This run uses the IHP SG13G2 PDK with a modified .lib file. The gates' delay, capacitance and power values were changed, so the results differ from those of the original IHP SG13G2. The other PDK files (.lef, .gds, wire RC) are unchanged.

--- src/rtl/aug_pkg.sv ---
// -----------------------------------------------------------------------------
// aug_pkg
// Shared definitions for the document fetch scheduler.
//   state_t    : FSM state encoding with legacy-compatible localparam states
//   calc_bpw() : bytes carried by one memory bus word
//   calc_wpd() : bus words needed to cover one document (rounded up)
// -----------------------------------------------------------------------------
package aug_pkg;

  typedef logic [1:0] state_t;

  localparam state_t S_IDLE   = 2'd0;
  localparam state_t S_SELECT = 2'd1;
  localparam state_t S_FETCH  = 2'd2;
  localparam state_t S_DONE   = 2'd3;

  function automatic int calc_bpw(input int bus_width);
    return bus_width / 8;
  endfunction

  function automatic int calc_wpd(input int max_seq_len, input int bus_width);
    int bpw;
    bpw = bus_width / 8;
    return (max_seq_len + bpw - 1) / bpw;
  endfunction

endpackage

--- src/rtl/doc_len_scan.sv ---
// -----------------------------------------------------------------------------
// doc_len_scan
// Purely combinational scan of one bus word for its highest non-zero byte.
// Ports:
//   word        in  BUS_WIDTH  word to scan (byte 0 = bits [7:0])
//   has_nonzero out 1          at least one byte of the word is non-zero
//   top_byte    out IW         index of the highest non-zero byte (0 if none)
// -----------------------------------------------------------------------------
module doc_len_scan
  import aug_pkg::*;
#(
  parameter int BUS_WIDTH = 512,
  localparam int BPW = calc_bpw(BUS_WIDTH),
  localparam int IW  = (BPW > 1) ? $clog2(BPW) : 1
) (
  input  logic [BUS_WIDTH-1:0] word,
  output logic                 has_nonzero,
  output logic [IW-1:0]        top_byte
);

  // Later (higher) bytes overwrite earlier hits, so the last match wins.
  always_comb begin
    has_nonzero = 1'b0;
    top_byte    = '0;
    for (int i = 0; i < BPW; i++) begin
      if (word[i*8 +: 8] != 8'h00) begin
        has_nonzero = 1'b1;
        top_byte    = IW'(i);
      end
    end
  end

endmodule

--- src/rtl/doc_fetch_scheduler.sv ---
// -----------------------------------------------------------------------------
// doc_fetch_scheduler
// Fetches up to TOP_K documents from a flat document store into slot buffers,
// skipping ids already fetched earlier in the same job and tracking the length
// (last non-zero byte + 1) of each fetched document.
// Optional feature: define DOC_FETCH_TIMEOUT_EN to abort a job with error=1
// when a read stalls for TIMEOUT_CYCLES cycles.
// Ports:
//   clk, rst_n             clock, asynchronous active-low reset
//   start                  begin a job (only honoured while idle)
//   num_docs               documents to fetch, clamped to TOP_K
//   base_addr              document store base byte address
//   doc_indices            TOP_K document ids
//   busy, done, error      job status (done is a one-cycle pulse)
//   mem_rd_en/addr         read request; mem_rd_data/valid return path
//   buf_wr_en/doc/word/data slot buffer write port
//   doc_fetched, doc_dup   per-slot completion / duplicate-skip masks
//   doc_lengths            per-slot document length in bytes
// -----------------------------------------------------------------------------
module doc_fetch_scheduler
  import aug_pkg::*;
#(
  parameter int TOP_K            = 5,
  parameter int MAX_SEQUENCE_LEN = 512,
  parameter int BUS_WIDTH        = 512,
  parameter int TIMEOUT_CYCLES   = 1024,
  localparam int BPW = calc_bpw(BUS_WIDTH),
  localparam int WPD = calc_wpd(MAX_SEQUENCE_LEN, BUS_WIDTH),
  localparam int DW  = (TOP_K > 1) ? $clog2(TOP_K) : 1,
  localparam int WW  = (WPD > 1) ? $clog2(WPD) : 1
) (
  input  logic                       clk,
  input  logic                       rst_n,
  input  logic                       start,
  input  logic [31:0]                num_docs,
  input  logic [31:0]                base_addr,
  input  logic [TOP_K-1:0][31:0]     doc_indices,
  output logic                       busy,
  output logic                       done,
  output logic                       error,
  output logic                       mem_rd_en,
  output logic [31:0]                mem_rd_addr,
  input  logic [BUS_WIDTH-1:0]       mem_rd_data,
  input  logic                       mem_rd_valid,
  output logic                       buf_wr_en,
  output logic [DW-1:0]              buf_wr_doc,
  output logic [WW-1:0]              buf_wr_word,
  output logic [BUS_WIDTH-1:0]       buf_wr_data,
  output logic [TOP_K-1:0]           doc_fetched,
  output logic [TOP_K-1:0]           doc_dup,
  output logic [TOP_K-1:0][31:0]     doc_lengths
);

  localparam int KW = $clog2(TOP_K + 1);
  localparam int IW = (BPW > 1) ? $clog2(BPW) : 1;

  state_t                   state_q, state_d;
  logic [KW-1:0]            k_q, k_d;
  logic [KW-1:0]            count_q, count_d;
  logic [WW-1:0]            w_q, w_d;
  logic [31:0]              base_q, base_d;
  logic [TOP_K-1:0][31:0]   ids_q, ids_d;
  logic                     busy_q, busy_d;
  logic                     done_q, done_d;
  logic                     mem_rd_en_q, mem_rd_en_d;
  logic [31:0]              mem_rd_addr_q, mem_rd_addr_d;
  logic                     buf_wr_en_q, buf_wr_en_d;
  logic [DW-1:0]            buf_wr_doc_q, buf_wr_doc_d;
  logic [WW-1:0]            buf_wr_word_q, buf_wr_word_d;
  logic [BUS_WIDTH-1:0]     buf_wr_data_q, buf_wr_data_d;
  logic [TOP_K-1:0]         doc_fetched_q, doc_fetched_d;
  logic [TOP_K-1:0]         doc_dup_q, doc_dup_d;
  logic [TOP_K-1:0][31:0]   doc_lengths_q, doc_lengths_d;
`ifdef DOC_FETCH_TIMEOUT_EN
  localparam int SW = $clog2(TIMEOUT_CYCLES + 1);
  logic                     error_q, error_d;
  logic [SW-1:0]            stall_q, stall_d;
`endif

  logic                     has_nonzero;
  logic [IW-1:0]            top_byte;
  logic [TOP_K-1:0]         slot_sel;
  logic [31:0]              cur_id;
  logic                     is_dup;
  logic [31:0]              new_len;

  doc_len_scan #(.BUS_WIDTH(BUS_WIDTH)) u_scan (
    .word        (mem_rd_data),
    .has_nonzero (has_nonzero),
    .top_byte    (top_byte)
  );

  // One-hot view of the current slot k; k may equal TOP_K at the end of a
  // job, in which case no slot is selected.
  always_comb begin
    slot_sel = '0;
    cur_id   = '0;
    for (int i = 0; i < TOP_K; i++) begin
      if (k_q == KW'(i)) begin
        slot_sel[i] = 1'b1;
        cur_id      = ids_q[i];
      end
    end
    is_dup = 1'b0;
    for (int j = 0; j < TOP_K; j++) begin
      if ((KW'(j) < k_q) && (ids_q[j] == cur_id)) is_dup = 1'b1;
    end
    new_len = 32'(w_q) * 32'(BPW) + 32'(top_byte) + 32'd1;
  end

  always_comb begin
    state_d       = state_q;
    k_d           = k_q;
    count_d       = count_q;
    w_d           = w_q;
    base_d        = base_q;
    ids_d         = ids_q;
    mem_rd_en_d   = mem_rd_en_q;
    mem_rd_addr_d = mem_rd_addr_q;
    buf_wr_en_d   = 1'b0;
    buf_wr_doc_d  = buf_wr_doc_q;
    buf_wr_word_d = buf_wr_word_q;
    buf_wr_data_d = buf_wr_data_q;
    doc_fetched_d = doc_fetched_q;
    doc_dup_d     = doc_dup_q;
    doc_lengths_d = doc_lengths_q;
`ifdef DOC_FETCH_TIMEOUT_EN
    error_d       = error_q;
    stall_d       = stall_q;
`endif

    case (state_q)
      S_IDLE: begin
        if (start) begin
          base_d        = base_addr;
          ids_d         = doc_indices;
          count_d       = (num_docs > 32'(TOP_K)) ? KW'(TOP_K) : KW'(num_docs);
          k_d           = '0;
          doc_fetched_d = '0;
          doc_dup_d     = '0;
          doc_lengths_d = '0;
`ifdef DOC_FETCH_TIMEOUT_EN
          error_d       = 1'b0;
`endif
          state_d       = S_SELECT;
        end
      end

      S_SELECT: begin
        if (k_q == count_q) begin
          state_d = S_DONE;
        end else if (is_dup) begin
          doc_dup_d = doc_dup_q | slot_sel;
          k_d       = k_q + KW'(1);
        end else begin
          w_d           = '0;
          mem_rd_addr_d = base_q + cur_id * 32'(MAX_SEQUENCE_LEN);
          mem_rd_en_d   = 1'b1;
`ifdef DOC_FETCH_TIMEOUT_EN
          stall_d       = '0;
`endif
          state_d       = S_FETCH;
        end
      end

      S_FETCH: begin
        if (mem_rd_valid) begin
          buf_wr_en_d   = 1'b1;
          buf_wr_doc_d  = k_q[DW-1:0];
          buf_wr_word_d = w_q;
          buf_wr_data_d = mem_rd_data;
          if (has_nonzero) begin
            for (int i = 0; i < TOP_K; i++) begin
              if (slot_sel[i]) doc_lengths_d[i] = new_len;
            end
          end
`ifdef DOC_FETCH_TIMEOUT_EN
          stall_d = '0;
`endif
          if (w_q == WW'(WPD - 1)) begin
            doc_fetched_d = doc_fetched_q | slot_sel;
            k_d           = k_q + KW'(1);
            mem_rd_en_d   = 1'b0;
            state_d       = S_SELECT;
          end else begin
            w_d           = w_q + WW'(1);
            mem_rd_addr_d = mem_rd_addr_q + 32'(BPW);
          end
        end
`ifdef DOC_FETCH_TIMEOUT_EN
        else if (stall_q == SW'(TIMEOUT_CYCLES)) begin
          error_d     = 1'b1;
          mem_rd_en_d = 1'b0;
          state_d     = S_DONE;
        end else begin
          stall_d = stall_q + SW'(1);
        end
`endif
      end

      S_DONE:  state_d = S_IDLE;
      default: state_d = S_IDLE;
    endcase

    // Status flags are derived from the next state so they stay registered
    // yet line up with the state they describe.
    busy_d = (state_d != S_IDLE);
    done_d = (state_d == S_DONE);
  end

  always_ff @(posedge clk or negedge rst_n) begin
    if (!rst_n) begin
      state_q       <= S_IDLE;
      k_q           <= '0;
      count_q       <= '0;
      w_q           <= '0;
      base_q        <= '0;
      ids_q         <= '0;
      busy_q        <= 1'b0;
      done_q        <= 1'b0;
      mem_rd_en_q   <= 1'b0;
      mem_rd_addr_q <= '0;
      buf_wr_en_q   <= 1'b0;
      buf_wr_doc_q  <= '0;
      buf_wr_word_q <= '0;
      buf_wr_data_q <= '0;
      doc_fetched_q <= '0;
      doc_dup_q     <= '0;
      doc_lengths_q <= '0;
`ifdef DOC_FETCH_TIMEOUT_EN
      error_q       <= 1'b0;
      stall_q       <= '0;
`endif
    end else begin
      state_q       <= state_d;
      k_q           <= k_d;
      count_q       <= count_d;
      w_q           <= w_d;
      base_q        <= base_d;
      ids_q         <= ids_d;
      busy_q        <= busy_d;
      done_q        <= done_d;
      mem_rd_en_q   <= mem_rd_en_d;
      mem_rd_addr_q <= mem_rd_addr_d;
      buf_wr_en_q   <= buf_wr_en_d;
      buf_wr_doc_q  <= buf_wr_doc_d;
      buf_wr_word_q <= buf_wr_word_d;
      buf_wr_data_q <= buf_wr_data_d;
      doc_fetched_q <= doc_fetched_d;
      doc_dup_q     <= doc_dup_d;
      doc_lengths_q <= doc_lengths_d;
`ifdef DOC_FETCH_TIMEOUT_EN
      error_q       <= error_d;
      stall_q       <= stall_d;
`endif
    end
  end

  assign busy        = busy_q;
  assign done        = done_q;
  assign mem_rd_en   = mem_rd_en_q;
  assign mem_rd_addr = mem_rd_addr_q;
  assign buf_wr_en   = buf_wr_en_q;
  assign buf_wr_doc  = buf_wr_doc_q;
  assign buf_wr_word = buf_wr_word_q;
  assign buf_wr_data = buf_wr_data_q;
  assign doc_fetched = doc_fetched_q;
  assign doc_dup     = doc_dup_q;
  assign doc_lengths = doc_lengths_q;
`ifdef DOC_FETCH_TIMEOUT_EN
  assign error       = error_q;
`else
  assign error       = 1'b0;
`endif

endmodule

--- config.mk ---
export PLATFORM = ihp-sg13g2
export DESIGN_NAME = doc_fetch_scheduler
export DESIGN_NICKNAME = d
export VERILOG_FILES = /design/src/rtl/aug_pkg.sv /design/src/rtl/doc_len_scan.sv /design/src/rtl/doc_fetch_scheduler.sv
export SDC_FILE = /design/constraint.sdc
export NUM_CORES = 2
export LEC_CHECK = 0
export ABC_AREA = 1
export BUFFER_PORTS_ARGS = -buffer_cell sg13g2_buf_4
export CORE_AREA = 20 20 482 485
export CTS_CLUSTER_SIZE = 8
export DETAILED_ROUTE_END_ITERATION = 6
export DIE_AREA = 0 0 502 505
export LIB_FILES = /design/modified/sg13g2_stdcell_typ_1p20V_25C.lib
export SLEW_MARGIN = 15
export SYNTH_ARGS = -nofsm -noshare
export SYNTH_HDL_FRONTEND = slang
export SYNTH_SLANG_ARGS = --single-unit
--- constraint.sdc ---
create_clock -name clk -period 4.29 [get_ports clk]
set_input_delay 0.858 -clock clk [delete_from_list [all_inputs] [get_ports clk]]
set_output_delay 0.858 -clock clk [all_outputs]
set_load 0.005 [all_outputs]
--- ihp-sg13g2_excerpts/config.mk ---
# Excerpt of ihp-sg13g2/config.mk
# A value set with ?= is a default, which the design's own settings replace.
export DONT_USE_CELLS += \
sg13g2_lgcp_1 \
sg13g2_sighold \
sg13g2_slgcp_1 \
sg13g2_dfrbp_2
export CORE_MARGIN ?= 17.5
export PLACE_DENSITY ?= 0.65
export MIN_ROUTING_LAYER    ?= Metal2
export MAX_ROUTING_LAYER    ?= Metal5
--- ihp-sg13g2_excerpts/tech.lef ---
# Excerpt of ihp-sg13g2/lef/sg13g2_tech.lef
LAYER Metal2
  TYPE ROUTING ;
  DIRECTION VERTICAL ;
  PITCH 0.48 ;
  WIDTH 0.20 ;
END Metal2
LAYER Metal3
  TYPE ROUTING ;
  DIRECTION HORIZONTAL ;
  PITCH 0.42 ;
  WIDTH 0.20 ;
END Metal3
LAYER Metal4
  TYPE ROUTING ;
  DIRECTION VERTICAL ;
  PITCH 0.48 ;
  WIDTH 0.20 ;
END Metal4
LAYER Metal5
  TYPE ROUTING ;
  DIRECTION HORIZONTAL ;
  PITCH 0.42 ;
  WIDTH 0.20 ;
END Metal5
# Excerpt of ihp-sg13g2/lef/sg13g2_stdcell.lef
SITE CoreSite
  CLASS CORE ;
  SIZE 0.48 BY 3.78 ;
END CoreSite
--- ihp-sg13g2_excerpts/setRC.tcl ---
# Excerpt of ihp-sg13g2/setRC.tcl
# kohm/um and pF/um, for estimates until the routed wires are extracted.
set_layer_rc -layer Metal2 -resistance 2.53519E-03 -capacitance 1.69121E-04
set_layer_rc -layer Metal3 -resistance 1.54329E-03 -capacitance 1.82832E-04
set_layer_rc -layer Metal4 -resistance 6.31424E-04 -capacitance 1.66454E-04
set_layer_rc -layer Metal5 -resistance 6.84051E-04 -capacitance 8.57431E-05
set_wire_rc -signal -resistance 2.07259E-03 -capacitance 1.73072E-04
set_wire_rc -clock -resistance 2.48603E-03 -capacitance 1.44812E-04
--- ihp-sg13g2_excerpts/modified/cells.lib ---
/* modified .lib: these are not the original PDK's values */
/* An excerpt, not the whole library; the values are the modified ones that the flow read. It holds,
   for a selection of cell families, the type with the most instances after synthesis. Some cells of
   the worst setup path after synthesis are included. Some of that path's arcs have their delay
   table, with only the index points near the path's slews and loads. Further tables are examples,
   with their first few index points only. Other cells, attributes and tables are omitted. */
/* /design/modified/sg13g2_stdcell_typ_1p20V_25C.lib (modified) */
library (sg13g2_stdcell_typ_1p20V_25C) {
  delay_model : table_lookup;
  capacitive_load_unit (1,pf);
  leakage_power_unit : "1pW";
  time_unit : "1ns";
  voltage_unit : "1V";
  nom_voltage : 1.2;
  power_lut_template (POWER_7x7ds1) {
    variable_1 : input_transition_time;
    variable_2 : total_output_net_capacitance;
  }
  lu_table_template (TIMING_DELAY_7x7ds1) {
    variable_1 : input_net_transition;
    variable_2 : total_output_net_capacitance;
  }
  power_lut_template (passive_POWER_7x1ds1) {
    variable_1 : input_transition_time;
  }
  cell (sg13g2_a21oi_1) {
    area : 9.072;
    cell_leakage_power : 90.4368;
    pin (Y) {
      direction : "output";
      function : "!((A1*A2)+B1)";
      timing () {
        related_pin : "A1";
        timing_sense : negative_unate;
        timing_type : combinational;
        cell_rise (TIMING_DELAY_7x7ds1) {
          index_1 ("0.0186, 0.0966, 0.174");
          index_2 ("0.001, 0.0234");
          values ( \
            "0.0473793, 0.18049", \
            "0.0733743, 0.213274", \
            "0.087604, 0.240837" \
          );
        }
      }
    }
    pin (A1) {
      direction : "input";
      capacitance : 0.00235086;
    }
    pin (A2) {
      direction : "input";
      capacitance : 0.0023786;
    }
    pin (B1) {
      direction : "input";
      capacitance : 0.00224507;
    }
  }
  cell (sg13g2_and2_1) {
    area : 9.072;
    cell_leakage_power : 63.3006;
    pin (X) {
      direction : "output";
      function : "(A*B)";
      timing () {
        related_pin : "A";
        timing_sense : positive_unate;
        timing_type : combinational;
        cell_rise (TIMING_DELAY_7x7ds1) {
          index_1 ("0.0186, 0.0966");
          index_2 ("0.001, 0.0234, 0.039");
          values ( \
            "0.0696124, 0.141836, 0.187724", \
            "0.103412, 0.176657, 0.222466" \
          );
        }
      }
    }
    pin (A) {
      direction : "input";
      capacitance : 0.00177979;
    }
    pin (B) {
      direction : "input";
      capacitance : 0.00177528;
    }
  }
  cell (sg13g2_buf_1) {
    area : 7.2576;
    cell_leakage_power : 47.4363;
    pin (X) {
      direction : "output";
      function : "A";
      timing () {
        related_pin : "A";
        timing_sense : positive_unate;
        timing_type : combinational;
        cell_rise (TIMING_DELAY_7x7ds1) {
          index_1 ("0.0186, 0.0966");
          index_2 ("0.001, 0.0234, 0.039");
          values ( \
            "0.0457248, 0.10609, 0.14618", \
            "0.0763364, 0.13729, 0.177445" \
          );
        }
      }
    }
    pin (A) {
      direction : "input";
      capacitance : 0.00181071;
    }
  }
  cell (sg13g2_dfrbpq_1) {
    area : 48.9888;
    cell_leakage_power : 311.415;
    pin (Q) {
      direction : "output";
      function : "IQ";
      timing () {
        related_pin : "CLK";
        timing_sense : non_unate;
        timing_type : rising_edge;
        cell_rise (TIMING_DELAY_7x7ds1) {
          index_1 ("0.0186, 0.0966");
          index_2 ("0.001, 0.0234");
          values ( \
            "0.131302, 0.186107", \
            "0.162862, 0.21815" \
          );
        }
      }
    }
    pin (CLK) {
      direction : "input";
      capacitance : 0.00249271;
      internal_power () {
        rise_power (passive_POWER_7x1ds1) {
          index_1 ("0.0186, 0.0966, 0.174");
          values ( \
            "0.0145818, 0.0140719, 0.0141067" \
          );
        }
      }
    }
    pin (D) {
      direction : "input";
      capacitance : 0.00127766;
    }
    pin (RESET_B) {
      direction : "input";
      capacitance : 0.00457799;
    }
    ff (IQ,IQN) {
      clear : "RESET_B'";
      clocked_on : "CLK";
      next_state : "D";
    }
  }
  cell (sg13g2_inv_1) {
    area : 5.4432;
    cell_leakage_power : 26.4613;
    pin (Y) {
      direction : "output";
      function : "!(A)";
      timing () {
        related_pin : "A";
        timing_sense : negative_unate;
        timing_type : combinational;
        cell_fall (TIMING_DELAY_7x7ds1) {
          index_1 ("0.0186, 0.0966");
          index_2 ("0.001, 0.0234, 0.039");
          values ( \
            "0.012328, 0.0447319, 0.066097", \
            "0.0246042, 0.073067, 0.0963988" \
          );
        }
      }
    }
    pin (A) {
      direction : "input";
      capacitance : 0.00226529;
    }
  }
  cell (sg13g2_mux2_1) {
    area : 18.144;
    cell_leakage_power : 115.779;
    pin (X) {
      direction : "output";
      function : "(!S*A0)+(S*A1)";
      timing () {
        related_pin : "A1";
        timing_sense : positive_unate;
        timing_type : combinational;
        cell_rise (TIMING_DELAY_7x7ds1) {
          index_1 ("0.0186, 0.0966, 0.174");
          index_2 ("0.001, 0.0234, 0.039");
          values ( \
            "0.048825, 0.0971401, 0.125942", \
            "0.0705408, 0.119936, 0.148841", \
            "0.0851011, 0.136163, 0.165158" \
          );
        }
      }
      internal_power () {
        related_pin : "S";
        rise_power (POWER_7x7ds1) {
          index_1 ("0.0186, 0.0966");
          index_2 ("0.001, 0.0234, 0.039");
          values ( \
            "0.0109829, 0.0114434, 0.0114767", \
            "0.0108724, 0.0113095, 0.0113802" \
          );
        }
      }
    }
    pin (A0) {
      direction : "input";
      capacitance : 0.00236347;
    }
    pin (A1) {
      direction : "input";
      capacitance : 0.00245192;
    }
    pin (S) {
      direction : "input";
      capacitance : 0.00429276;
    }
  }
  cell (sg13g2_nand2_1) {
    area : 7.2576;
    cell_leakage_power : 55.247;
    pin (Y) {
      direction : "output";
      function : "!(A*B)";
      timing () {
        related_pin : "A";
        timing_sense : negative_unate;
        timing_type : combinational;
        cell_rise (TIMING_DELAY_7x7ds1) {
          index_1 ("0.0186, 0.0966");
          index_2 ("0.001, 0.0234, 0.039");
          values ( \
            "0.0165841, 0.063408, 0.0949701", \
            "0.0319051, 0.0945445, 0.127232" \
          );
        }
      }
      timing () {
        related_pin : "B";
        timing_sense : negative_unate;
        timing_type : combinational;
        cell_fall (TIMING_DELAY_7x7ds1) {
          index_1 ("0.0186, 0.0966, 0.174");
          index_2 ("0.001, 0.0234");
          values ( \
            "0.0255945, 0.0935678", \
            "0.0435769, 0.120494", \
            "0.053999, 0.143342" \
          );
        }
      }
      internal_power () {
        related_pin : "B";
        rise_power (POWER_7x7ds1) {
          index_1 ("0.0186, 0.0966");
          index_2 ("0.001, 0.0234");
          values ( \
            "0.00136189, 0.00146489", \
            "0.00125538, 0.00136985" \
          );
        }
      }
    }
    pin (A) {
      direction : "input";
      capacitance : 0.00251076;
    }
    pin (B) {
      direction : "input";
      capacitance : 0.00259096;
    }
  }
  cell (sg13g2_nor2_1) {
    area : 7.2576;
    cell_leakage_power : 67.9973;
    pin (Y) {
      direction : "output";
      function : "!(A+B)";
      timing () {
        related_pin : "A";
        timing_sense : negative_unate;
        timing_type : combinational;
        cell_rise (TIMING_DELAY_7x7ds1) {
          index_1 ("0.0186, 0.0966");
          index_2 ("0.001, 0.0234, 0.039");
          values ( \
            "0.0343973, 0.141792, 0.215411", \
            "0.0538007, 0.167313, 0.241179" \
          );
        }
      }
    }
    pin (A) {
      direction : "input";
      capacitance : 0.00212848;
    }
    pin (B) {
      direction : "input";
      capacitance : 0.00204334;
    }
  }
  cell (sg13g2_o21ai_1) {
    area : 9.072;
    cell_leakage_power : 58.2544;
    pin (Y) {
      direction : "output";
      function : "!((A1+A2)*B1)";
      timing () {
        related_pin : "A1";
        timing_sense : negative_unate;
        timing_type : combinational;
        cell_rise (TIMING_DELAY_7x7ds1) {
          index_1 ("0.0186, 0.0966, 0.174");
          index_2 ("0.001, 0.0234, 0.039");
          values ( \
            "0.0401049, 0.134176, 0.19859", \
            "0.057209, 0.153619, 0.218203", \
            "0.0683304, 0.170259, 0.235079" \
          );
        }
      }
    }
    pin (A1) {
      direction : "input";
      capacitance : 0.0028321;
    }
    pin (A2) {
      direction : "input";
      capacitance : 0.0028061;
    }
    pin (B1) {
      direction : "input";
      capacitance : 0.00269609;
    }
  }
  cell (sg13g2_or4_1) {
    area : 14.5152;
    cell_leakage_power : 105.493;
    pin (X) {
      direction : "output";
      function : "(A+B+C+D)";
      timing () {
        related_pin : "A";
        timing_sense : positive_unate;
        timing_type : combinational;
        cell_rise (TIMING_DELAY_7x7ds1) {
          index_1 ("0.0186, 0.0966");
          index_2 ("0.001, 0.0234");
          values ( \
            "0.0641725, 0.130331", \
            "0.105098, 0.171112" \
          );
        }
      }
    }
    pin (A) {
      direction : "input";
      capacitance : 0.00209616;
    }
    pin (B) {
      direction : "input";
      capacitance : 0.00202269;
    }
    pin (C) {
      direction : "input";
      capacitance : 0.00199616;
    }
    pin (D) {
      direction : "input";
      capacitance : 0.00192965;
    }
  }
  cell (sg13g2_tielo) {
    area : 7.2576;
    cell_leakage_power : 42.8075;
    pin (L_LO) {
      direction : "output";
      function : "0";
    }
  }
  cell (sg13g2_xnor2_1) {
    area : 14.5152;
    cell_leakage_power : 95.4358;
    pin (Y) {
      direction : "output";
      function : "!(A^B)";
      timing () {
        related_pin : "A";
        timing_sense : non_unate;
        timing_type : combinational;
        cell_rise (TIMING_DELAY_7x7ds1) {
          index_1 ("0.0186, 0.0966, 0.174");
          index_2 ("0.001, 0.0234");
          values ( \
            "0.0391652, 0.134219", \
            "0.0589952, 0.15738", \
            "0.071314, 0.177384" \
          );
        }
      }
    }
    pin (A) {
      direction : "input";
      capacitance : 0.00573423;
    }
    pin (B) {
      direction : "input";
      capacitance : 0.00519008;
    }
  }
}
Results with the modified .lib:
Word level (Yosys, flattened, before mapping)
Index checks and enable logic that the tools add are counted.
Operators by class
  add/sub/neg operators: 6
  magnitude comparators: 6
  equality and inequality tests: 28
  muxes and demuxes: 188
  bitwise operators: 2
  reduce and logical (&&, ||, !) cells: 88
Operators with widths (count)
  8-bit nonzero test: 64
  160-bit two-way mux: 3
  32-bit two-way mux: 14
  160-bit case mux with 2 select lines: 1
  6-bit two-way mux: 32
  32-bit == test: 5
  5-bit two-way mux: 21
  1-bit two-way mux: 81
  32-bit case mux with 2 select lines: 1
  3-bit two-way mux: 14
  5-bit AND reduction: 7
  32-bit adder: 1
  32-bit by 7-bit adder with 32-bit output, second input constant: 1
  32-bit by 3-bit > comparator with 1-bit output, second input constant: 1
  4-bit two-way mux: 8
  2-bit inequality test, second input constant: 13
  5-bit case mux with 2 select lines: 2
  2-bit two-way mux: 7
  10-bit by 1-bit adder with 11-bit output, second input constant: 1
  9-bit by 6-bit adder with 10-bit output: 1
  5-bit bitwise OR: 2
  3-bit case mux with 3 select lines: 1
  2-bit case mux with 4 select lines: 1
  4-bit AND reduction: 2
  19 further kinds: 34
Storage, ports and cells
  flip-flop bits (word level): 927
  input port bits: 740
  output and inout port bits: 725
  logic and storage cells: 343

Longest topological paths before layout
  depth after elaboration: 70
  depth in mapped cells: 59
  mapped depth without buffers: 58

Hierarchy
From an unflattened synthesis, not the netlist that was laid out.
Unflattened totals
  cell total of the unflattened synthesis: 3569
  area total of the unflattened synthesis: 70288.4 um^2
Modules (own cells, without submodules)
  doc_fetch_scheduler: instances 1, cells an instance 3154, area each 66496.3 um^2, seq. area each 40023.8 um^2
  doc_len_scan: instances 1, cells an instance 415, area each 3792.1 um^2, seq. area each 0.0 um^2

Worst setup path before layout
No wires, ideal clock.
  kind: input to register
  start: in mem_rd_data[42]
  end: reg doc_lengths_q, in the netlist doc_lengths[130]
  library setup time: 0.097 ns
  arrival: 2.456 ns
  required time: 4.193 ns
  slack: 1.738 ns
  cell stages on the path: 55
  buffers on the path: 1
  cells stage by stage: nor4_1 > nand2_1 > nor2_1 > nand2_1 > nand2_1 > nand2_1 > nand2_1 > nand2_1 > nand2_1 > nand2_1 > nand2_1 > nand2_1 > nand2_1 > nand2_1 > nand2_1 > nand2_1 > nand2_1 > nand2_1 > (+19 left out) > nand2_1 > nand2_1 > nand2_1 > nand2_1 > nand2_1 > nand2_1 > nand2_1 > nand2_1 > nand2_1 > nand2_1 > nand2_1 > nand2_1 > nand2_1 > nand2_1 > inv_1 > nor2_1 > buf_1 > mux2_1
Between the ends
  cells in the longest elaborated chain, start to end: 66
  elaborated cells on any way between the ends: 127
  those cells by class: 2 x add/sub; 1 x eq/ne; 122 x mux; 2 x reduce/logical
Ends and longest elaborated chain
  from (decl): RTL line doc_fetch_scheduler.sv:43  | input logic [BUS_WIDTH-1:0] mem_rd_data,
  8-bit nonzero test *: RTL line doc_len_scan.sv:26  | if (word[i*8 +: 8] != 8'h00) begin
  3-bit two-way mux (3 in a row): RTL line doc_len_scan.sv:26
  4-bit two-way mux (8 in a row): RTL line doc_len_scan.sv:26
  5-bit two-way mux (16 in a row): RTL line doc_len_scan.sv:26
  6-bit two-way mux (32 in a row): RTL line doc_len_scan.sv:26
  9-bit by 6-bit adder with 10-bit output: RTL line doc_fetch_scheduler.sv:108  | new_len = 32'(w_q) * 32'(BPW) + 32'(top_byte) + 32'd1;
  10-bit by 1-bit adder with 11-bit output: RTL line doc_fetch_scheduler.sv:108
  32-bit two-way mux: RTL line doc_fetch_scheduler.sv:174  | if (slot_sel[i]) doc_lengths_d[i] = new_len;
  160-bit two-way mux: RTL line doc_fetch_scheduler.sv:172  | if (has_nonzero) begin
  160-bit two-way mux: RTL line doc_fetch_scheduler.sv:167  | if (mem_rd_valid) begin
  160-bit case mux with 2 select lines: RTL line doc_fetch_scheduler.sv:132  | case (state_q)
  to (signal assigned): RTL line doc_fetch_scheduler.sv:251  | doc_lengths_q <= doc_lengths_d;
  to (decl): RTL line doc_fetch_scheduler.sv:73  | logic [TOP_K-1:0][31:0] doc_lengths_q, doc_lengths_d;
Mark *: on every way between the ends. The rest lies on a longest branch, timed or not. The select of a mux whose other input is x is not followed.
A chain may end at the register's enable or synchronous reset.

Final worst setup path
  start: reg k_q[2]
  end: reg mem_rd_addr_q[27] (netlist: mem_rd_addr[27])
Between the ends
  cells in the longest elaborated chain, start to end: 15
  elaborated cells on any way between the ends: 38
  those cells by class: 1 x add/sub; 5 x order compare; 12 x eq/ne; 13 x mux; 7 x reduce/logical
Ends and longest elaborated chain
  from (decl): RTL line doc_fetch_scheduler.sv:58  | logic [KW-1:0] k_q, k_d;
  from (signal assigned): RTL line doc_fetch_scheduler.sv:236  | k_q <= k_d;
  parallel branches: the longest is 15 deep, another holds 32-bit adder
  to (signal assigned): RTL line doc_fetch_scheduler.sv:244  | mem_rd_addr_q <= mem_rd_addr_d;
  to (decl): RTL line doc_fetch_scheduler.sv:66  | logic [31:0] mem_rd_addr_q, mem_rd_addr_d;
Several ways; the timed one is not identified. The select of a mux whose other input is x is not followed.

Cells and area after synthesis, for the excerpt's cell types
Cells by type
  dfrbpq_1: count 817, area 40023.8 um^2
  nand2_1: count 558, area 4049.7 um^2
  mux2_1: count 510, area 9253.4 um^2
  inv_1: count 408, area 2220.8 um^2
  o21ai_1: count 377, area 3420.1 um^2
  buf_1: count 315, area 2286.1 um^2
  nor2_1: count 165, area 1197.5 um^2
  xnor2_1: count 91, area 1320.9 um^2
  a21oi_1: count 36, area 326.6 um^2
  and2_1: count 18, area 163.3 um^2
  or4_1: count 2, area 29.0 um^2
  tielo: count 1, area 7.3 um^2
  types not in the excerpt (26): count 503, area 5701.8 um^2
  total: count 3801, area 70000.5 um^2

Cell delays on the worst setup path before layout
No wires, ideal clock.
Launch
  kind: input to register
  arrival at the input port: 0.8580 ns
Arc by arc
  nor4_1: timing arc A->Y, edge in and out fall->rise, input slew 0.0000 ns, load 0.0054 pF, cell delay 0.1329 ns, arrival at the output 0.9909 ns
  nand2_1: timing arc B->Y, edge in and out rise->fall, input slew 0.1241 ns, load 0.0022 pF, cell delay 0.0514 ns, arrival at the output 1.0424 ns
  nor2_1: timing arc A->Y, edge in and out fall->rise, input slew 0.0323 ns, load 0.0027 pF, cell delay 0.0460 ns, arrival at the output 1.0884 ns
  nand2_1: timing arc B->Y, edge in and out rise->fall, input slew 0.0374 ns, load 0.0025 pF, cell delay 0.0346 ns, arrival at the output 1.1229 ns
  nand2_1: timing arc A->Y, edge in and out fall->rise, input slew 0.0209 ns, load 0.0026 pF, cell delay 0.0203 ns, arrival at the output 1.1432 ns
  nand2_1: timing arc A->Y, edge in and out rise->fall, input slew 0.0173 ns, load 0.0025 pF, cell delay 0.0262 ns, arrival at the output 1.1694 ns
  nand2_1: timing arc A->Y, edge in and out fall->rise, input slew 0.0219 ns, load 0.0026 pF, cell delay 0.0205 ns, arrival at the output 1.1900 ns
  nand2_1: timing arc A->Y, edge in and out rise->fall, input slew 0.0185 ns, load 0.0025 pF, cell delay 0.0265 ns, arrival at the output 1.2165 ns
  nand2_1: timing arc A->Y, edge in and out fall->rise, input slew 0.0199 ns, load 0.0026 pF, cell delay 0.0201 ns, arrival at the output 1.2366 ns
  nand2_1: timing arc A->Y, edge in and out rise->fall, input slew 0.0167 ns, load 0.0025 pF, cell delay 0.0261 ns, arrival at the output 1.2627 ns
  nand2_1: timing arc A->Y, edge in and out fall->rise, input slew 0.0223 ns, load 0.0026 pF, cell delay 0.0206 ns, arrival at the output 1.2832 ns
  nand2_1: timing arc A->Y, edge in and out rise->fall, input slew 0.0179 ns, load 0.0025 pF, cell delay 0.0264 ns, arrival at the output 1.3096 ns
  (+31 left out)
  nand2_1: timing arc A->Y, edge in and out rise->fall, input slew 0.0188 ns, load 0.0025 pF, cell delay 0.0266 ns, arrival at the output 2.0558 ns
  nand2_1: timing arc A->Y, edge in and out fall->rise, input slew 0.0210 ns, load 0.0026 pF, cell delay 0.0203 ns, arrival at the output 2.0761 ns
  nand2_1: timing arc A->Y, edge in and out rise->fall, input slew 0.0191 ns, load 0.0025 pF, cell delay 0.0266 ns, arrival at the output 2.1028 ns
  nand2_1: timing arc A->Y, edge in and out fall->rise, input slew 0.0210 ns, load 0.0026 pF, cell delay 0.0203 ns, arrival at the output 2.1231 ns
  nand2_1: timing arc A->Y, edge in and out rise->fall, input slew 0.0184 ns, load 0.0050 pF, cell delay 0.0341 ns, arrival at the output 2.1572 ns
  nand2_1: timing arc A->Y, edge in and out fall->rise, input slew 0.0304 ns, load 0.0074 pF, cell delay 0.0330 ns, arrival at the output 2.1901 ns
  nand2_1: timing arc A->Y, edge in and out rise->fall, input slew 0.0312 ns, load 0.0049 pF, cell delay 0.0372 ns, arrival at the output 2.2273 ns
  nand2_1: timing arc A->Y, edge in and out fall->rise, input slew 0.0319 ns, load 0.0082 pF, cell delay 0.0352 ns, arrival at the output 2.2625 ns
  inv_1: timing arc A->Y, edge in and out rise->fall, input slew 0.0374 ns, load 0.0046 pF, cell delay 0.0212 ns, arrival at the output 2.2837 ns
  nor2_1: timing arc B->Y, edge in and out fall->rise, input slew 0.0151 ns, load 0.0018 pF, cell delay 0.0323 ns, arrival at the output 2.3159 ns
  buf_1: timing arc A->X, edge in and out rise->rise, input slew 0.0280 ns, load 0.0124 pF, cell delay 0.0803 ns, arrival at the output 2.3962 ns
  mux2_1: timing arc A1->X, edge in and out rise->rise, input slew 0.0556 ns, load 0.0013 pF, cell delay 0.0597 ns, arrival at the output 2.4559 ns
End of the path
  arrival: 2.4559 ns
  required time: 4.1935 ns
  slack: 1.7375 ns

Results with the modified .lib:
==> flow_summary.json <==
{
  "io_pins": 1465,
  "violations": "max-fanout violations",
  "crit_path_end_kind": "register",
  "firstDrtPassIters": 5,
  "yosysWarnings": 1,
  "clkTransAtPathRegs_ps": 20,
  "cp_cell_sequence": "buf_1 -> nor2_2 -> buf_1 -> buf_1 -> nand2_1 -> nand3_1 -> a221oi_1 -> xnor2_1 -> nor4_1 -> and3_1 -> nand4_1 -> o21ai_1 -> nand2_1 -> nand3_1 -> a21o_1 -> inv_1 -> nand2_1 -> inv_1 -> buf_1 -> buf_1 -> buf_1 -> nand3_1 -> o21ai_1 -> inv_1",
  "crit_path_max_incr_delay_ps": 500,
  "area_growth_pct": 37.3,
  "cts_buffers": 120,
  "cp-startpoint": "k_q[2]$_DFFE_PN0P_",
  "ys_top_cells_by_count": "817 x dfrbpq_1, 558 x nand2_1, 510 x mux2_1",
  "port-buffer-count": 1353,
  "grt_max_degree": 17,
  "drv_fanout": 1,
  "h-tree-depth": 4,
  "drive_gt1_share_pct": 28.3,
  "fin_setup_tns_ps": 0,
  "postCtsHoldBufs": 0,
  "synth_area_leaders": "dfrbpq_1 57%, mux2_1 13%, nand2_1 5.8%",
  "p_leak_nw": 5670,
  "clock_skew_ps": 13.1,
  "vias": 35878,
  "grt.total_usage_pct": 14.8,
  "die_area_mm2": 0.254,
  "place_congestion": 0.692,
  "fmax_mhz": 313,
  "die_x_um": 502,
  "synth.avg_cell_area_um2": 18.4,
  "avgViaCountPerCell": 6.64,
  "crit_type": "register to register",
  "wl_metal2_mm": 145,
  "fin_area_mm2": 0.0961,
  "fp.dieH_um": 505,
  "ir_worst_vdd_mv": 9.83,
  "dpl.hpwl_mm": 269,
  "path_buf_inv": 9,
  "drv_cap": 0,
  "drtIter0Drc": 2947,
  "antenna_found_initial": 9,
  "clock-sinks": 817,
  "cp_common_cell": "buf_1",
  "hold_viol": 0,
  "start_util_pct": 32.9,
  "cp.arrival_ps": 3410,
  "worst_pin_slew_ps": 971,
  "crit_slowest_cell": "a221oi_1",
  "cp.required_ps": 4510,
  "num_antenna_cells": 0,
  "drc": 0,
  "post_dp_cell_area_mm2": 0.0902,
  "clockRootBuffer": "buf_16",
  "dr_wl_metal3_mm": 132,
  "insertion_delay_ps": 320,
  "min_path_type": "register to register",
  "cts_resized": 0,
  "cts_buffer_depth": 3,
  "worstHoldStart": "base_q[5]$_DFFE_PN0P_",
  "post-cts-setup-buffers": 0,
  "setup_viol": 0,
  "synth_area_mm2": 0.0700,
  "critPathTopFamily": "buffers and inverters",
  "rows": 122,
  "fin_crit_sh_pct": 74.4,
  "critPathLaunchType": "register",
  "path_max_fanout": 8,
  "ys_ff_latch": 817,
  "wl_metal4_mm": 22.7,
  "yosysMostFrequentCell": "dfrbpq_1",
  "grt_pass1_wl_mm": 388,
  "wl_per_cell_um": 56.0,
  "fin_nets": 6135,
  "core_mm2": 0.213,
  "nWellTaps": 0,
  "status": "complete, but fails checks",
  "power_density_mw_per_mm2": 446,
  "routed_wl_mm": 303,
  "drtAntennaViolNets": 0,
  "synth_top_area_cell": "dfrbpq_1",
  "min_period_ps": 3190,
  "cts_tree": "built",
  "drv_slew": 0,
  "synth-main-ff-cell": "dfrbpq_1",
  "relSlewSlack_pct": 61.3,
  "synthCells": 3801,
  "yosysSeqAreaShare_pct": 57.2,
  "r2r-start": "k_q[2]$_DFFE_PN0P_",
  "grt_pass1_vias": 35024,
  "rsz0062_at_grt": "false",
  "yosysTopAreaCellShare_pct": 57.2,
  "ys_types": 38,
  "grt_overflow": 0
}
==> report_power, final <==
part | total [mW] | switching, mW | internal [mW]
Combinational | 13.2 | 6.02 | 7.14
Sequential | 21.9 | 1.74 | 20.1
Clock | 7.77 | 2.18 | 5.59
Total | 42.8 | 9.94 | 32.9
==> sequential cells by signal, indices dropped and copies added (netlist names), 2 cells and up <==
register and flops:
base_q 32, buf_wr_data 512, buf_wr_doc 3, buf_wr_word 3, count_q 3, doc_dup 5
doc_fetched 5, doc_lengths 50, ids_q 160, k_q 3, mem_rd_addr 32, state_q 2
w_q 3
==> area by class of cell <==
cell class | instances | area (um^2)
inverters | 420 | 2350
multi-input cells | 2229 | 24900
tie cells | 111 | 806
clock inverters | 2 | 23.6
repair buffers | 1696 | 22100
clock buffers | 129 | 5850
flip-flops and latches | 817 | 40000
fillers | 12288 | 117000
==> worst min-delay path: stages (launching register included) <==
cell	delay, ps
dfrbpq_1	130
inv_1	20
o21ai_1	30
==> cell usage in the layout (no fill, tap or decap), types with 18 or more instances in the layout <==
cell type / count
xnor2_1: 91
dfrbpq_1: 817
nand4_1: 62
a22oi_1: 23
buf_4: 1353
nand2_1: 558
nand3_1: 89
o21ai_1: 377
nor2_1: 165
xor2_1: 38
a221oi_1: 20
mux2_1: 510
buf_16: 129
tielo: 111
and2_1: 18
nor2b_1: 24
a21oi_1: 36
nor4_1: 115
nor3_1: 28
buf_1: 342
inv_1: 409
==> per-stage QoR <==
step	std cells	power [mW]	hold slack, ps	setup slack, ps	utilization [%]
floorplan	3911	27.1	204	1740	-
global placement	5273	34.8	211	702	42.4
detailed placement	5273	34.9	213	789	42.4
CTS	5404	42.6	218	1180	45.1
global route	5404	44.1	225	892	45.1
finish	5404	42.8	217	1100	45.1
==> cell families after synthesis <==
family                    share of synthesized area, %
AOI/OAI and AO/OA                                 6.58
other                                           0.0104
muxes                                             13.2
and+or+nand+nor                                   13.1
DFF                                               57.2
buffers and inverters                             7.22
xor gates and xnor gates                          2.67
==> layer usage <==
| metal | share of wire (%) | track usage (%) |
|---|---|---|
| Metal5 | 0.90 | 0.350 |
| Metal4 | 7.5 | 2.06 |
| Metal3 | 44 | 23.3 |
| Metal2 | 48 | 34.7 |
==> worst paths after layout <==
path | slack [ps] | depth (start not counted) | end
worst max-delay path | 1100 | 24 | mem_rd_addr[27]$_DFFE_PN0P_
worst min-delay path | 220 | 2 | mem_rd_addr[5]$_DFFE_PN0P_
worst max register to register | 1100 | 24 | mem_rd_addr[27]$_DFFE_PN0P_
worst min register to register | 220 | 2 | mem_rd_addr[5]$_DFFE_PN0P_
max in group asynchronous | 2250 | 7 | buf_wr_data[181]$_DFFE_PN0P_
min in group asynchronous | 920 | 2 | doc_lengths[128]$_DFFE_PN0P_
Note: power is estimated with default switching activity, not from simulation.
